==> src/rtl/aes_inv_key_gen_if.sv <==
// Handshake and data bundle for the inverse AES-128 key schedule generator.
// The external S-box sits on the sub_o -> sub_i path.
interface aes_inv_key_gen_if;
    logic         start_i;
    logic [127:0] key_i;
    logic         key_ready_i;
    logic [31:0]  sub_i;
    logic [31:0]  sub_o;
    logic [127:0] key_o;
    logic [3:0]   rnd_o;
    logic         key_valid_o;
    logic         busy_o;
    logic         done_o;

    modport slave (
        input  start_i, key_i, key_ready_i, sub_i,
        output sub_o, key_o, rnd_o, key_valid_o, busy_o, done_o
    );

    modport master (
        output start_i, key_i, key_ready_i, sub_i,
        input  sub_o, key_o, rnd_o, key_valid_o, busy_o, done_o
    );
endinterface

==> src/rtl/aes_inv_key_gen.sv <==
// Walks the AES-128 key schedule backwards from K10 to K0, one round key per
// EMIT/STEP pair, using an external combinational S-box for SubWord.
module aes_inv_key_gen (
    input  logic               clk,
    input  logic               nrst,
    aes_inv_key_gen_if.slave   kif
);

    typedef enum logic [1:0] {IDLE, EMIT, STEP} state_t;

    state_t       state, state_nxt;
    logic [127:0] key_q, key_nxt;
    logic [3:0]   rnd_q, rnd_nxt;
    logic         done_q, done_nxt;
    logic [31:0]  w0, w1, w2, w3, w23;
    logic [7:0]   rcon;

    assign {w0, w1, w2, w3} = key_q;
    assign w23 = w3 ^ w2;

    // Rcon indexed by the round whose key is being undone.
    always_comb begin
        rcon = 8'h00;
        case (rnd_q)
            4'd10:   rcon = 8'h36;
            4'd9:    rcon = 8'h1b;
            4'd8:    rcon = 8'h80;
            4'd7:    rcon = 8'h40;
            4'd6:    rcon = 8'h20;
            4'd5:    rcon = 8'h10;
            4'd4:    rcon = 8'h08;
            4'd3:    rcon = 8'h04;
            4'd2:    rcon = 8'h02;
            4'd1:    rcon = 8'h01;
            default: rcon = 8'h00;
        endcase
    end

    always_comb begin
        state_nxt = state;
        key_nxt   = key_q;
        rnd_nxt   = rnd_q;
        done_nxt  = 1'b0;
        case (state)
            IDLE: begin
                if (kif.start_i) begin
                    key_nxt   = kif.key_i;
                    rnd_nxt   = 4'd10;
                    state_nxt = EMIT;
                end
            end
            EMIT: begin
                if (kif.key_ready_i) begin
                    if (rnd_q == 4'd0) begin
                        state_nxt = IDLE;
                        done_nxt  = 1'b1;
                    end else begin
                        state_nxt = STEP;
                    end
                end
            end
            STEP: begin
                key_nxt   = {w0 ^ kif.sub_i ^ {rcon, 24'h0}, w1 ^ w0, w2 ^ w1, w23};
                rnd_nxt   = (rnd_q == 4'd0) ? 4'd0 : rnd_q - 4'd1;
                state_nxt = EMIT;
            end
            default: state_nxt = IDLE;
        endcase
    end

    always_ff @(posedge clk or negedge nrst) begin
        if (!nrst) begin
            state  <= IDLE;
            key_q  <= '0;
            rnd_q  <= '0;
            done_q <= 1'b0;
        end else begin
            state  <= state_nxt;
            key_q  <= key_nxt;
            rnd_q  <= rnd_nxt;
            done_q <= done_nxt;
        end
    end

    assign kif.sub_o       = {w23[23:0], w23[31:24]};
    assign kif.key_o       = key_q;
    assign kif.rnd_o       = rnd_q;
    assign kif.key_valid_o = (state == EMIT);
    assign kif.busy_o      = (state != IDLE);
    assign kif.done_o      = done_q;

endmodule

==> src/flat_wrapper.sv <==
// flat-port wrapper written by rule: the top's interface ports become plain ports
module aes_inv_key_gen_flat 
  (clk, nrst, kif_start_i, kif_key_i, kif_key_ready_i, kif_sub_i, kif_sub_o, kif_key_o, kif_rnd_o, kif_key_valid_o, kif_busy_o, kif_done_o);
  aes_inv_key_gen_if kif_i ();
  input  logic clk;
  input  logic nrst;
  input wire logic [$bits(kif_i.start_i)-1:0] kif_start_i;
  input wire logic [$bits(kif_i.key_i)-1:0] kif_key_i;
  input wire logic [$bits(kif_i.key_ready_i)-1:0] kif_key_ready_i;
  input wire logic [$bits(kif_i.sub_i)-1:0] kif_sub_i;
  output wire logic [$bits(kif_i.sub_o)-1:0] kif_sub_o;
  output wire logic [$bits(kif_i.key_o)-1:0] kif_key_o;
  output wire logic [$bits(kif_i.rnd_o)-1:0] kif_rnd_o;
  output wire logic [$bits(kif_i.key_valid_o)-1:0] kif_key_valid_o;
  output wire logic [$bits(kif_i.busy_o)-1:0] kif_busy_o;
  output wire logic [$bits(kif_i.done_o)-1:0] kif_done_o;
  assign kif_i.start_i = kif_start_i;
  assign kif_i.key_i = kif_key_i;
  assign kif_i.key_ready_i = kif_key_ready_i;
  assign kif_i.sub_i = kif_sub_i;
  assign kif_sub_o = kif_i.sub_o;
  assign kif_key_o = kif_i.key_o;
  assign kif_rnd_o = kif_i.rnd_o;
  assign kif_key_valid_o = kif_i.key_valid_o;
  assign kif_busy_o = kif_i.busy_o;
  assign kif_done_o = kif_i.done_o;
  aes_inv_key_gen u_core (.clk(clk), .nrst(nrst), .kif(kif_i));
endmodule
==> config.mk <==
export PLATFORM = ihp-sg13g2
export DESIGN_NAME = aes_inv_key_gen_flat
export DESIGN_NICKNAME = d
export VERILOG_FILES = /design/src/rtl/aes_inv_key_gen_if.sv /design/src/rtl/aes_inv_key_gen.sv /design/src/flat_wrapper.sv
export SDC_FILE = /design/constraint.sdc
export NUM_CORES = 1
export LEC_CHECK = 0
export BUFFER_PORTS_ARGS = -buffer_cell sg13g2_buf_2
export CORE_MARGIN = 20
export CORE_UTILIZATION = 52
export DETAILED_ROUTE_END_ITERATION = 12
export HOLD_SLACK_MARGIN = 0.06
export MAX_ROUTING_LAYER = Metal4
export PLACE_DENSITY = 0.81
export SLEW_MARGIN = 20
export SYNTH_ARGS = -nofsm -noshare
export SYNTH_HDL_FRONTEND = slang
export SYNTH_SLANG_ARGS = --single-unit
==> constraint.sdc <==
create_clock -name clk -period 0.95 [get_ports clk]
set_input_delay 0.1425 -clock clk [delete_from_list [all_inputs] [get_ports clk]]
set_output_delay 0.1425 -clock clk [all_outputs]
set_load 0.02 [all_outputs]
==> results by stage, run 1 <==
Floorplan:
- The boundary pin count is 331.
- The number of rows in the core area is 44.
- The core box area is 0.0285 sq mm.
- The die is 212 microns tall.
- The floorplan die width is 212 microns.
- The area of the die is 0.0449 sq mm.
- The initial standard-cell utilization of the core is 53.9%.
- The number of well-tap cells placed is 0.

Min path:
- The worst hold path begins at kif_key_i[71].
- The worst min-delay path class is input pin to flop.

Global routing:
- The overall overflow remaining after global route is 0.
- The first global-routing pass estimated 86.6 mm of wire.
- The initial antenna violation count is 0.
- The maximum number of pins on one net before global-route repair is 17.
- The via count of the first global-routing pass was 11.0k.
- Global routing consumed, over all layers together, 23.5% of the routing resources.

Synth:
- The total nets after synthesis is 1201.
- The leading cell type by number of instances after synthesis is sg13g2_o21ai_1.
- By count the netlist is led by 253 x sg13g2_o21ai_1, 243 x sg13g2_nor2b_1, 135 x sg13g2_dfrbpq_1.
- Summed over its instances, the top area cell type makes up 43.1% of the synthesized netlist area.
- The synthesized area is 0.0154 sq mm.
- The cell count after synthesis is 1037.
- Synthesis instantiated 29 different standard cells from the library.
- The top flip-flop cell by instance count after synthesis is sg13g2_dfrbpq_1.
- For this run, the number of Yosys warnings is 1.
- A synthesized cell averages 14.8 sq um.
- Of all cell types, the one taking the most synthesized area is sg13g2_dfrbpq_1.
- Summing the sequential cell areas from Yosys gives 43.1% of the chip area.
- By area the synthesized netlist is led by sg13g2_dfrbpq_1 43%, sg13g2_o21ai_1 15%, sg13g2_nor2b_1 14%, sg13g2_a22oi_1 5.6%, sg13g2_xor2_1 3.6%.
- The number of synthesized register bits is 135.

Placement:
- The final weighted congestion in routability-driven placement is 0.709.
- The number of port buffers is 330.
- Summed over all nets, the half-perimeter wirelength after detailed placement is 35.6 mm.
- Once placement finished, the instance area stood at 0.0197 sq mm.

STA:
- Setup violations remaining at the end of the flow were counted as 153.
- The transition time at the pin with the least slew margin is 271 ps.
- The setup clock skew after layout is 10.7 ps.
- The headroom to the max-slew limit is 89.2%.
- The number of max-fanout violations in the final report is 1.
- The hold slack is 81.9 ps.
- Setup slack on the critical path of the routed design comes to -237 ps.
- Derived from the worst setup path, the maximum achievable clock frequency is 842 MHz.
- The number of endpoints with negative hold slack in the final report is 0.
- Setup repair after global routing could not meet its margin everywhere.
- The routed design could run at a clock period as short as 1190 ps.
- The share of the clock period used by the worst path is 125%.
- The number of max-slew violations in the final report was 0.

Power and ir drop:
- The power density of the placed cells is 1620 mW/mm^2.
- The power consumption is 42.6 mW.
- The worst-case IR drop observed on VDD is 22.2 mV.
- The leakage power of the design is 514 nW.

Routing:
- The routed length per instance is 38.8 microns.
- For this run, the detailed router's first-pass iteration total came to 7.
- The ratio of routed vias to standard cells is 7.16.
- The final layout contains routed wiring with a total length of 69.2 mm.
- In the routed design, unresolved DRC markers number 0.
- The number of vias in the routed layout is 12.7k.
- The detailed router's first-iteration violation count is 1776.
- The number of nets still failing antenna checks after routing is 0.

Final layout:
- The fraction of final layout cells with drive strength greater than 1 is 37.8%.
- The count of inserted antenna diode cells is 0.
- The final net count is 1940.
- The final-layout fill cell count is 623.
- The post-route cell area is 0.0263 sq mm.
- The final core utilization is 92.3%.
- The synthesis-to-finish area growth is 71.2%.

Worst setup path:
- The beginning of the worst register-to-register path is u_core.state[1].
- The kind of critical path is flop to flop.
- The worst setup path is launched from a flop.
- The required time of the critical path is 1180 ps.
- For the worst setup path, the data arrival time is 1410 ps.
- Along the worst path, the maximum fanout reaches 5.
- The worst setup path is captured at a flop.
- The most critical setup path has its startpoint at u_core.state[1].

Clock tree:
- The clock network latency to the later pin of the worst-skew pair is 370 ps.
- The master cell of the clock root buffer is sg13g2_buf_8.
- The maximum buffer depth of the clock tree is 3.
- Clock tree synthesis inserted a total of 49 buffers.
- The H-tree generated during clock tree synthesis spans 5 levels.
- The clock-pin slew of the registers on the worst-case setup and hold paths is 30 ps.
- TritonCTS built the clock tree.
- The TritonCTS sink count is 135.

Run status:
- The flow ran to the end, but the final reports show violations.
- The final reports fail on max-fanout violations, negative setup slack.

Run:
- The max-cap violation count is 0.
-- stage by stage --
stage | worst slack (ps) | cells | TNS [ps]
2_1_floorplan | 0.428 | 1037 | 0
3_3_place_gp | -43.8 | 1470 | -1300
3_5_place_dp | -77.6 | 1470 | -3690
4_1_cts | -168 | 1740 | -9830
5_1_grt | -281 | 1781 | -23410
6_report | -237 | 1781 | -14590
-- sequential cells by signal, indices dropped and copies added (netlist names) --
name and count:
u_core.state 2, u_core.kif.done_o 1, u_core.kif.rnd_o 4, u_core.kif.key_o 128
-- area by class of cell --
cell class	instances	area (sq um)	share of cell area (%)
flip-flops and latches	135	6770	25.8
multi-input cells	814	7770	29.6
clock buffers	49	1500	5.72
inverters	6	39.9	0.152
repair buffers	770	10200	38.7
clock inverters	7	38.1	0.145
-- cell families (layout without fill, tap and decap cells) --
logic type      Yosys count  count (layout)  synth area share, %
flops                   135             135                 43.1
xor+xnor                 46              46                 4.35
simple gates            380             380                 21.4
buf+inv                  88             832                 7.22
compound gates          386             386                 23.8
mux                       2               2                0.236
-- cell usage in the layout, fill, tap and decap left out, types with 17 or more instances in the layout --
cell type | netlist | layout
sg13g2_xor2_1 | 38 | 38
sg13g2_dfrbpq_1 | 135 | 46
sg13g2_nor2b_2 | 2 | 17
sg13g2_o21ai_1 | 253 | 253
sg13g2_a22oi_1 | 80 | 80
sg13g2_buf_8 | 21 | 131
sg13g2_a21oi_1 | 52 | 47
sg13g2_buf_16 | 1 | 45
sg13g2_nor2_1 | 52 | 49
sg13g2_buf_1 | 29 | 146
sg13g2_buf_2 | 24 | 360
sg13g2_nor2b_1 | 243 | 228
sg13g2_dlygate4sd3_1 | 0 | 125
sg13g2_dfrbpq_2 | 0 | 89
sg13g2_nand2_1 | 55 | 49
-- where the power goes --
part           switching (mW)  internal [mW]
clock network            2.51           5.02
registers                2.28           11.7
logic                    10.9           10.2
total                    15.7           26.9
-- per-layer routing --
layer	up-vias	GRT usage, %	wire length (microns)
Metal2	6006	45.8	31800
Metal5	-	-	0
Metal3	1565	22.2	25400
Metal1	5177	-	-
Metal4	0	2.74	12000
-- worst paths after layout --
kind                                          to  slack, ps  cells past startpoint
setup / recovery            u_core.kif.key_o[84]       -240                      8
hold / removal              u_core.kif.key_o[71]         80                      4
setup reg to reg            u_core.kif.key_o[84]       -240                      8
hold reg to reg            u_core.kif.key_o[120]        320                      2
max in group asynchronous   u_core.kif.key_o[32]        140                      5
min in group asynchronous   u_core.kif.key_o[76]        460                      3
-- timing repair --
item	CTS	global route
setup buffers	96	42
gates cloned	0	0
endpoints found under the hold margin	108	2
endpoints found under the setup margin	168	224
gates resized for setup	158	133
hold buffers	123	2
pin swaps	90	94
-- critical path: stages (launching register included) --
cell             delay [ps]
sg13g2_dfrbpq_2         200
sg13g2_buf_1             80
sg13g2_o21ai_1          160
sg13g2_buf_2            160
sg13g2_buf_8            110
sg13g2_buf_8             70
sg13g2_buf_1             80
sg13g2_o21ai_1          110
sg13g2_o21ai_1           80
Power figures use the tool's default switching activity.
==> inputs of run 2 (changes only) <==
--- a/config.mk
+++ b/config.mk
@@ -9,6 +9,7 @@
 export CORE_MARGIN = 20
 export CORE_UTILIZATION = 52
 export DETAILED_ROUTE_END_ITERATION = 12
+export GPL_ROUTABILITY_DRIVEN = 1
 export HOLD_SLACK_MARGIN = 0.06
 export MAX_ROUTING_LAYER = Metal4
 export PLACE_DENSITY = 0.81
==> constraint.sdc (replaced) <==
create_clock -name clk -period 0.95 [get_ports clk]
set_input_delay 0.19 -clock clk [delete_from_list [all_inputs] [get_ports clk]]
set_output_delay 0.19 -clock clk [all_outputs]
set_load 0.02 [all_outputs]
==> run 2 against run 1 <==
  * The flow still finishes with violations (max-fanout violations, negative setup slack)
  * Critical path type unchanged
  * Largest power group unchanged
  * Die area did not move
  * Global-route usage fell by 1.1 points
  * First-iteration DRC count rose by 12%
  * Critical endpoint is now u_core.kif.key_o[124]
  * Flip-flop and latch count did not move
==> results by stage, run 2 (synthesis gave the netlist of run 1 again) <==
Run status:
- Run status: finished with violations (unchanged).
- Violated checks: max-fanout violations, negative setup slack (unchanged).

STA:
- The setup clock skew after layout is 8.12 ps (was 10.7 ps).
- The number of failing setup endpoints in the final timing report came to 177 (was 153).
- The fmax is 811 MHz (was 842 MHz).
- The hold slack is 98.0 ps (was 81.9 ps).
- The headroom to the max-slew limit is 88.7% (was 89.2%).
- The number of max-slew violations in the final report came to 0 (unchanged).
- The final total negative setup slack is -23590 ps (was -14590 ps).
- The time the final worst path needs with I/O delays and setup is 1230 ps (was 1190 ps).
- The transition time at the pin with the least slew margin is 282 ps (was 271 ps).
- The number of max-fanout violations in the final report came to 1 (unchanged).
- The smallest setup slack after layout came to -284 ps (was -237 ps).
- The number of endpoints with negative hold slack in the final report is 0 (unchanged).
- The share of the clock period used by the worst path is 130% (was 125%).
- Setup repair after global routing missed its margin: yes (unchanged).

Run:
- The max-cap violation count came to 0 (unchanged).

Clock tree:
- The master cell of the clock root buffer is sg13g2_buf_8 (unchanged).
- The maximum buffer depth of the clock tree is 3 (unchanged).
- The number of buffers added by the clock tree synthesis step is 49 (unchanged).
- The clock-pin slew of the registers on the worst-case setup and hold paths came to 30 ps (about the same).
- The deepest level of the CTS H-tree came to 5 (unchanged).
- The clock network latency to the later pin of the worst-skew pair was 380 ps (was 370 ps).
- The CTS tree is done (unchanged).
- The TritonCTS sink count was 135 (unchanged).

Routing:
- The number of vias in the routed layout is 13.1k (was 12.7k).
- The number of design rule violations left after detail routing is 0 (unchanged).
- The total length of routed wires is 74.7 mm (was 69.2 mm).
- The detailed router's first-iteration violation count is 1983 (was 1776).
- The routed length per instance is 42.3 microns (was 38.8 microns).
- The routed length on Metal2 is 33.6 mm (was 31.8 mm).
- The Metal4 wire length is 14.3 mm (was 12.0 mm).
- The number of iterations in the first detailed-routing pass is 5 (was 7).
- The sum of Metal3 wire segment lengths after detailed routing was 26.8 mm (was 25.4 mm).
- The number of nets still failing antenna checks after routing is 0 (unchanged).
- The top routing layer in use is Metal4 (unchanged).
- The ratio of routed vias to standard cells is 7.45 (was 7.16).

Worst setup path:
- The register-to-register path setup slack was -280 ps (was -240 ps).
- The data arrival time of the critical path is 1430 ps (was 1410 ps).
- The maximum cell stage delay along the critical path is 220 ps (was 200 ps).
- The startpoint class of the critical path was a flop (unchanged).
- Cell Chain, Critical Path: buf_1 -> xor2_1 -> a22oi_1 -> xor2_1 -> or3_1 -> nand4_1 (was buf_1 -> o21ai_1 -> buf_2 -> buf_8 -> buf_8 -> buf_1 -> o21ai_1 -> o21ai_1).
- The kind of critical path is flop to flop (unchanged).
- The standard cell with the maximum stage delay on the critical path is sg13g2_dfrbpq_2 (unchanged).
- The timing startpoint of the critical path is u_core.kif.rnd_o[2] (was u_core.state[1]).
- The largest driver fanout on the critical path was 4 (was 5).
- The beginning of the worst register-to-register path is u_core.kif.rnd_o[2] (was u_core.state[1]).
- The required time of the critical path was 1150 ps (was 1180 ps).
- The endpoint of the lowest-slack register-to-register path was u_core.kif.key_o[124] (was u_core.kif.key_o[84]).
- The worst-case reg-to-reg path depth is 6 (was 8).
- The category of the worst setup path capture point is a flop (unchanged).
- The most prevalent standard cell on the critical path is sg13g2_xor2_1 (was sg13g2_o21ai_1).

Global routing:
- The maximum number of pins on one net before global-route repair was 17 (unchanged).
- The total global-route track usage is 22.4% (was 23.5%).
- The via count of the first global-routing pass is 10.6k (was 11.0k).
- The initial antenna violation count is 0 (unchanged).
- The global-route wire length before repair came to 82.9 mm (was 86.6 mm).
- The overall overflow remaining after global route is 0 (unchanged).

Floorplan:
- The area of the die is 0.0449 sq mm (unchanged).
- The number of rows in the core area is 44 (unchanged).
- The floorplan die width was 212 microns (unchanged).
- The number of well-tap cells placed was 0 (unchanged).
- The core box area is 0.0285 sq mm (unchanged).
- The boundary pin count is 331 (unchanged).
- The initial standard-cell utilization of the core came to 53.9% (unchanged).
- The die extent in y was 212 microns (unchanged).

Power and ir drop:
- The power density of the placed cells came to 1720 mW/mm^2 (was 1620 mW/mm^2).
- The fraction of power consumed by the clock network came to 16.1% (was 17.7%).
- The leakage power of the design is 523 nW (was 514 nW).
- The switching power of the nets is 17.1 mW (was 15.7 mW).
- The cell-internal power is 30.2 mW (was 26.9 mW).
- The proportion of power drawn by flip-flops and latches is 30.7% (was 32.8%).
- The portion of total power attributed to combinational logic is 53.2% (was 49.5%).
- The switching portion of total power is 36.2% (was 36.9%).
- The worst voltage drop across the vdd grid was 23.0 mV (was 22.2 mV).

Final layout:
- The most common library cell in the layout ignoring fill and taps was sg13g2_buf_2 (unchanged).
- The count of placed standard cells in the final layout, fillers left out is 1764 (was 1781).
- The number of flip-flops under the largest register name is 128 (unchanged).
- The final-layout fill cell count is 360 (was 623).
- The count of inserted antenna diode cells is 0 (unchanged).
- The synthesis-to-finish area growth is 78.7% (was 71.2%).
- The fraction of final layout cells with drive strength greater than 1 is 43.5% (was 37.8%).
- Most frequent cells in the layout: 276 x sg13g2_buf_2, 253 x sg13g2_o21ai_1, 236 x sg13g2_buf_8 (was 360 x sg13g2_buf_2, 253 x sg13g2_o21ai_1, 228 x sg13g2_nor2b_1).
- The final net count was 1922 (was 1940).

Placement:
- The cell count after placement came to 1479 (was 1470).
- The half-perimeter wire length after placement is 35.5 mm (was 35.6 mm).
- The final weighted congestion in routability-driven placement is 0.717 (was 0.709).
- The worst slack at placement is -195 ps (was -77.6 ps).
- The number of port buffers is 330 (unchanged).

Min path:
- The worst min-delay path class was input pin to asynchronous set/reset pin (was input pin to flop).
-- run 2: metal layers --
layer / track usage, % / vias up
Metal1: - / 5141
Metal2: 43.7 / 6265
Metal4: 2.55 / 0
Metal5: - / -
Metal3: 21.2 / 1732
-- run 2: worst max path at each step --
| stage | slack, ps | cells past startpoint | end |
|---|---|---|---|
| after detailed placement | -190 | 6 | u_core.kif.key_o[102] |
| after floorplan | 0.4 | 6 | u_core.kif.key_o[124] |
| after CTS | -160 | 4 | kif_key_valid_o |
| final | -280 | 6 | u_core.kif.key_o[124] |
| after global routing | -330 | 6 | u_core.kif.key_o[124] |
| after global placement | -20 | 6 | u_core.kif.key_o[34] |
-- run 2: repair_timing --
action / 4_1_cts / 5_1_grt
hold buffers: 59 / 0
endpoints found under the hold margin: 61 / 0
resized for setup: 181 / 349
cloned: 0 / 0
setup buffers: 114 / 75
pin swaps: 32 / 162
endpoints found under the setup margin: 202 / 270
-- run 2: area by class of cell --
cell class                 count  area [sq um]  area share [%]
timing repair buffer         752         11100            40.6
inverter                       6          45.4           0.165
clock inverter                 7          38.1           0.139
clock buffer                  50          1510            5.50
multi-input combinational    814          7900            28.8
sequential                   135          6830            24.9
-- run 2: worst max-delay path, delay by kind of cell, from the launching register on --
kind | cells | cell delay, ps
buffers and inverters | 1 | 90
DFF | 1 | 220
and+or+nand+nor | 2 | 320
AOI/OAI and AO/OA | 1 | 140
xor gates and xnor gates | 2 | 300
-- run 2: per-stage QoR --
stage / total power, mW / instance area (sq um) / utilization [%]
after detailed placement: 27.7 / 19600 / 68.9
after CTS: 38.0 / 24000 / 84.3
final: 47.3 / 27500 / 96.4
after global placement: 27.2 / 19600 / 68.8
after global routing: 48.4 / 27500 / 96.4
after floorplan: 21.4 / 15400 / -
-- run 2: power by group through the flow --
stage | sequential [mW] | combinational (mW) | clock, mW
6_report | 14.5 | 25.2 | 7.60
5_1_grt | 14.6 | 26.0 | 7.77
4_1_cts | 13.6 | 17.3 | 7.15
3_5_place_dp | 13.7 | 14.0 | 0
3_3_place_gp | 13.6 | 13.6 | 0
2_1_floorplan | 14.4 | 6.99 | 0
==> inputs of run 3 (changes only) <==
--- a/config.mk
+++ b/config.mk
@@ -8,6 +8,7 @@
 export BUFFER_PORTS_ARGS = -buffer_cell sg13g2_buf_2
 export CORE_MARGIN = 20
 export CORE_UTILIZATION = 52
+export CTS_BUF_LIST = sg13g2_buf_16
 export DETAILED_ROUTE_END_ITERATION = 12
 export GPL_ROUTABILITY_DRIVEN = 1
 export HOLD_SLACK_MARGIN = 0.06
@@ -17,3 +18,4 @@
 export SYNTH_ARGS = -nofsm -noshare
 export SYNTH_HDL_FRONTEND = slang
 export SYNTH_SLANG_ARGS = --single-unit
+export TNS_END_PERCENT = 5
==> constraint.sdc (replaced) <==
create_clock -name clk -period 1.35 [get_ports clk]
set_input_delay 0.27 -clock clk [delete_from_list [all_inputs] [get_ports clk]]
set_output_delay 0.27 -clock clk [all_outputs]
set_load 0.02 [all_outputs]
==> run 3 against run 2 <==
  * The run ends with max-fanout violations unresolved
  * Final area down 24%
  * Cell count down 14%
  * Non-clock buffer count down 254
  * Sequential share of layout area up 6.7 points
  * Power down 45%
  * Largest cell class is now multi-input combinational cells
  * Highest routed layer unchanged
==> results by stage, run 3 (synthesis gave the netlist of run 1 again) <==
Power and ir drop:
- The power consumption is 25.8 mW (was 47.3 mW).
- The leakage power of the design was 653 nW (was 523 nW).
- The worst voltage drop across the vdd grid is 25.1 mV (was 23.0 mV).
- The power density of the placed cells is 1230 mW/mm^2 (was 1720 mW/mm^2).

STA:
- The share of the clock period used by the worst path is 92.8%.
- The transition time at the pin with the least slew margin is 222 ps (was 282 ps).
- Setup repair after global routing missed its margin: no (was yes).
- The headroom to the max-slew limit is 91.1% (was 88.7%).
- The number of failing setup endpoints in the final timing report is 0 (was 177).
- The number of endpoints with negative hold slack in the final report is 0 (unchanged).
- For this run, the top clock speed supported by timing is 798 MHz.
- The setup clock skew after layout is 3.71 ps (was 8.12 ps).
- The final total negative setup slack is 0 ps (was -23590 ps).
- The number of max-slew violations in the final report was 0 (unchanged).
- The number of max-fanout violations in the final report is 1 (unchanged).
- For the finished layout, the period the worst path requires is 1250 ps.

Floorplan:
- The floorplan die width is 212 microns (unchanged).
- The die extent in y came to 212 microns (unchanged).
- The core box area is 0.0285 sq mm (unchanged).
- The initial standard-cell utilization of the core is 53.9% (unchanged).
- The number of well-tap cells placed is 0 (unchanged).
- The number of rows in the core area is 44 (unchanged).
- The boundary pin count is 331 (unchanged).
- The area of the die is 0.0449 sq mm (unchanged).

Clock tree:
- The CTS tree is done (unchanged).
- The deepest level of the CTS H-tree is 5 (unchanged).
- The clock network latency to the later pin of the worst-skew pair is 290 ps (was 380 ps).
- The TritonCTS sink count is 135 (unchanged).
- The maximum buffer depth of the clock tree is 3 (unchanged).
- The master cell of the clock root buffer was sg13g2_buf_16 (was sg13g2_buf_8).
- The number of buffers added by the clock tree synthesis step is 49 (unchanged).
- The clock-pin slew of the registers on the worst-case setup and hold paths is 20 ps (was 30 ps).
- The number of buffers inserted by hold repair at cts is 0 (was 59).

Final layout:
- The count of inserted antenna diode cells is 0 (unchanged).
- The most common library cell in the layout ignoring fill and taps is sg13g2_buf_2 (unchanged).
- The number of flip-flops under the largest register name is 128 (unchanged).
- The final net count was 1668 (was 1922).
- Most frequent cells in the layout: 359 x sg13g2_buf_2, 253 x sg13g2_o21ai_1, 243 x sg13g2_nor2b_1 (was 276 x sg13g2_buf_2, 253 x sg13g2_o21ai_1, 236 x sg13g2_buf_8).
- The fraction of final layout cells with drive strength greater than 1 is 28.2% (was 43.5%).
- The synthesis-to-finish area growth is 36.6% (was 78.7%).

Run status:
- Violated checks: max-fanout violations (was max-fanout violations, negative setup slack).
- Run status: finished with violations (unchanged).

Placement:
- The half-perimeter wire length after placement is 34.3 mm (was 35.5 mm).
- The number of port buffers is 330 (unchanged).
- The final weighted congestion in routability-driven placement was 0.727 (was 0.717).

Routing:
- The total length of routed wires came to 43.3 mm (was 74.7 mm).
- The ratio of routed vias to standard cells is 6.14 (was 7.45).
- The detailed router's first-iteration violation count is 637 (was 1983).
- The number of nets still failing antenna checks after routing is 0 (unchanged).
- The number of vias in the routed layout came to 9260 (was 13.1k).
- The number of iterations in the first detailed-routing pass is 5 (unchanged).
- The routed length per instance is 28.7 microns (was 42.3 microns).
- The number of design rule violations left after detail routing is 0 (unchanged).

Worst setup path:
- The data arrival time of the critical path is 980 ps (was 1430 ps).
- The required time of the critical path is 1080 ps (was 1150 ps).
- The kind of critical path is flop to primary output (was flop to flop).
- The category of the worst setup path capture point is a primary output (was flop).
- The largest driver fanout on the critical path came to 8 (was 4).
- The startpoint class of the critical path is a flop (unchanged).

Global routing:
- The via count of the first global-routing pass came to 9094 (was 10.6k).
- The initial antenna violation count is 0 (unchanged).
- The total global-route track usage is 17.2% (was 22.4%).
- The overall overflow remaining after global route was 0 (unchanged).
- The maximum number of pins on one net before global-route repair is 17 (unchanged).
- The global-route wire length before repair is 64.8 mm (was 82.9 mm).

Min path:
- The worst min-delay path class is input pin to flop (was input pin to asynchronous set/reset pin).

Run:
- The max-cap violation count was 0 (unchanged).
==> run 3: changes by cell type in the layout (fill, tap and decap cells not counted), moves of 41 or more <==
cell / previous run / this run
sg13g2_dfrbpq_1: 17 / 135
sg13g2_dlygate4sd3_1: 59 / 0
sg13g2_dfrbpq_2: 118 / 0
sg13g2_buf_2: 276 / 359
sg13g2_buf_8: 236 / 8
sg13g2_buf_1: 167 / 126
==> run 3: stage by stage <==
step                      instance area [sq um]  hold WS (ps)  util [%]  std cells  setup WS [ps]
final                                     21000           146      73.6       1509           96.8
after global routing                      21000           129      73.6       1509           2.24
after CTS                                 21000           125      73.5       1505          0.740
after detailed placement                  18700           312      65.6       1449            127
after global placement                    18700           304      65.6       1449            158
after floorplan                           15400           351         -       1037            389
==> run 3: cell type report <==
| class | count | area, sq um |
|---|---|---|
| repair buffers | 498 | 4430 |
| flip-flops and latches | 135 | 6610 |
| clock buffers | 49 | 2220 |
| inverters | 6 | 38.1 |
| clock inverters | 7 | 38.1 |
| fillers | 1300 | 7510 |
| multi-input cells | 814 | 7640 |
==> run 3: final timing paths <==
kind	start	to	slack, ps	depth (start not counted)
max	u_core.state[1]	kif_busy_o	100	4
max in group asynchronous	nrst	u_core.kif.key_o[4]	650	4
max reg2reg	u_core.state[1]	u_core.kif.key_o[44]	110	6
min in group asynchronous	nrst	u_core.kif.key_o[85]	230	1
min reg2reg	u_core.kif.key_o[108]	u_core.kif.key_o[108]	320	2
min	kif_key_ready_i	u_core.state[0]	150	2
==> run 3: power breakdown <==
part	internal (mW)	switching (mW)
sequential	8.01	1.66
combinational	3.83	5.28
clock	5.26	1.79
total	17.1	8.74
==> run 3: routing by layer <==
layer / vias up / track usage (%) / routed length, microns
Metal1: 4632 / - / -
Metal5: - / - / 0
Metal3: 348 / 18.7 / 18600
Metal4: 0 / 0.385 / 2210
Metal2: 4280 / 32.2 / 22400
==> run 3: worst max-delay path, stage by stage (launching register included) <==
cell and delay, ps:
sg13g2_dfrbpq_1 250, sg13g2_buf_2 160, sg13g2_nor2_2 140, sg13g2_inv_1 50, sg13g2_buf_2 100
==> run 3: what timing repair did <==
item	CTS	global route
resized for setup	0	2
setup endpoints to repair	0	2
setup buffers	0	4
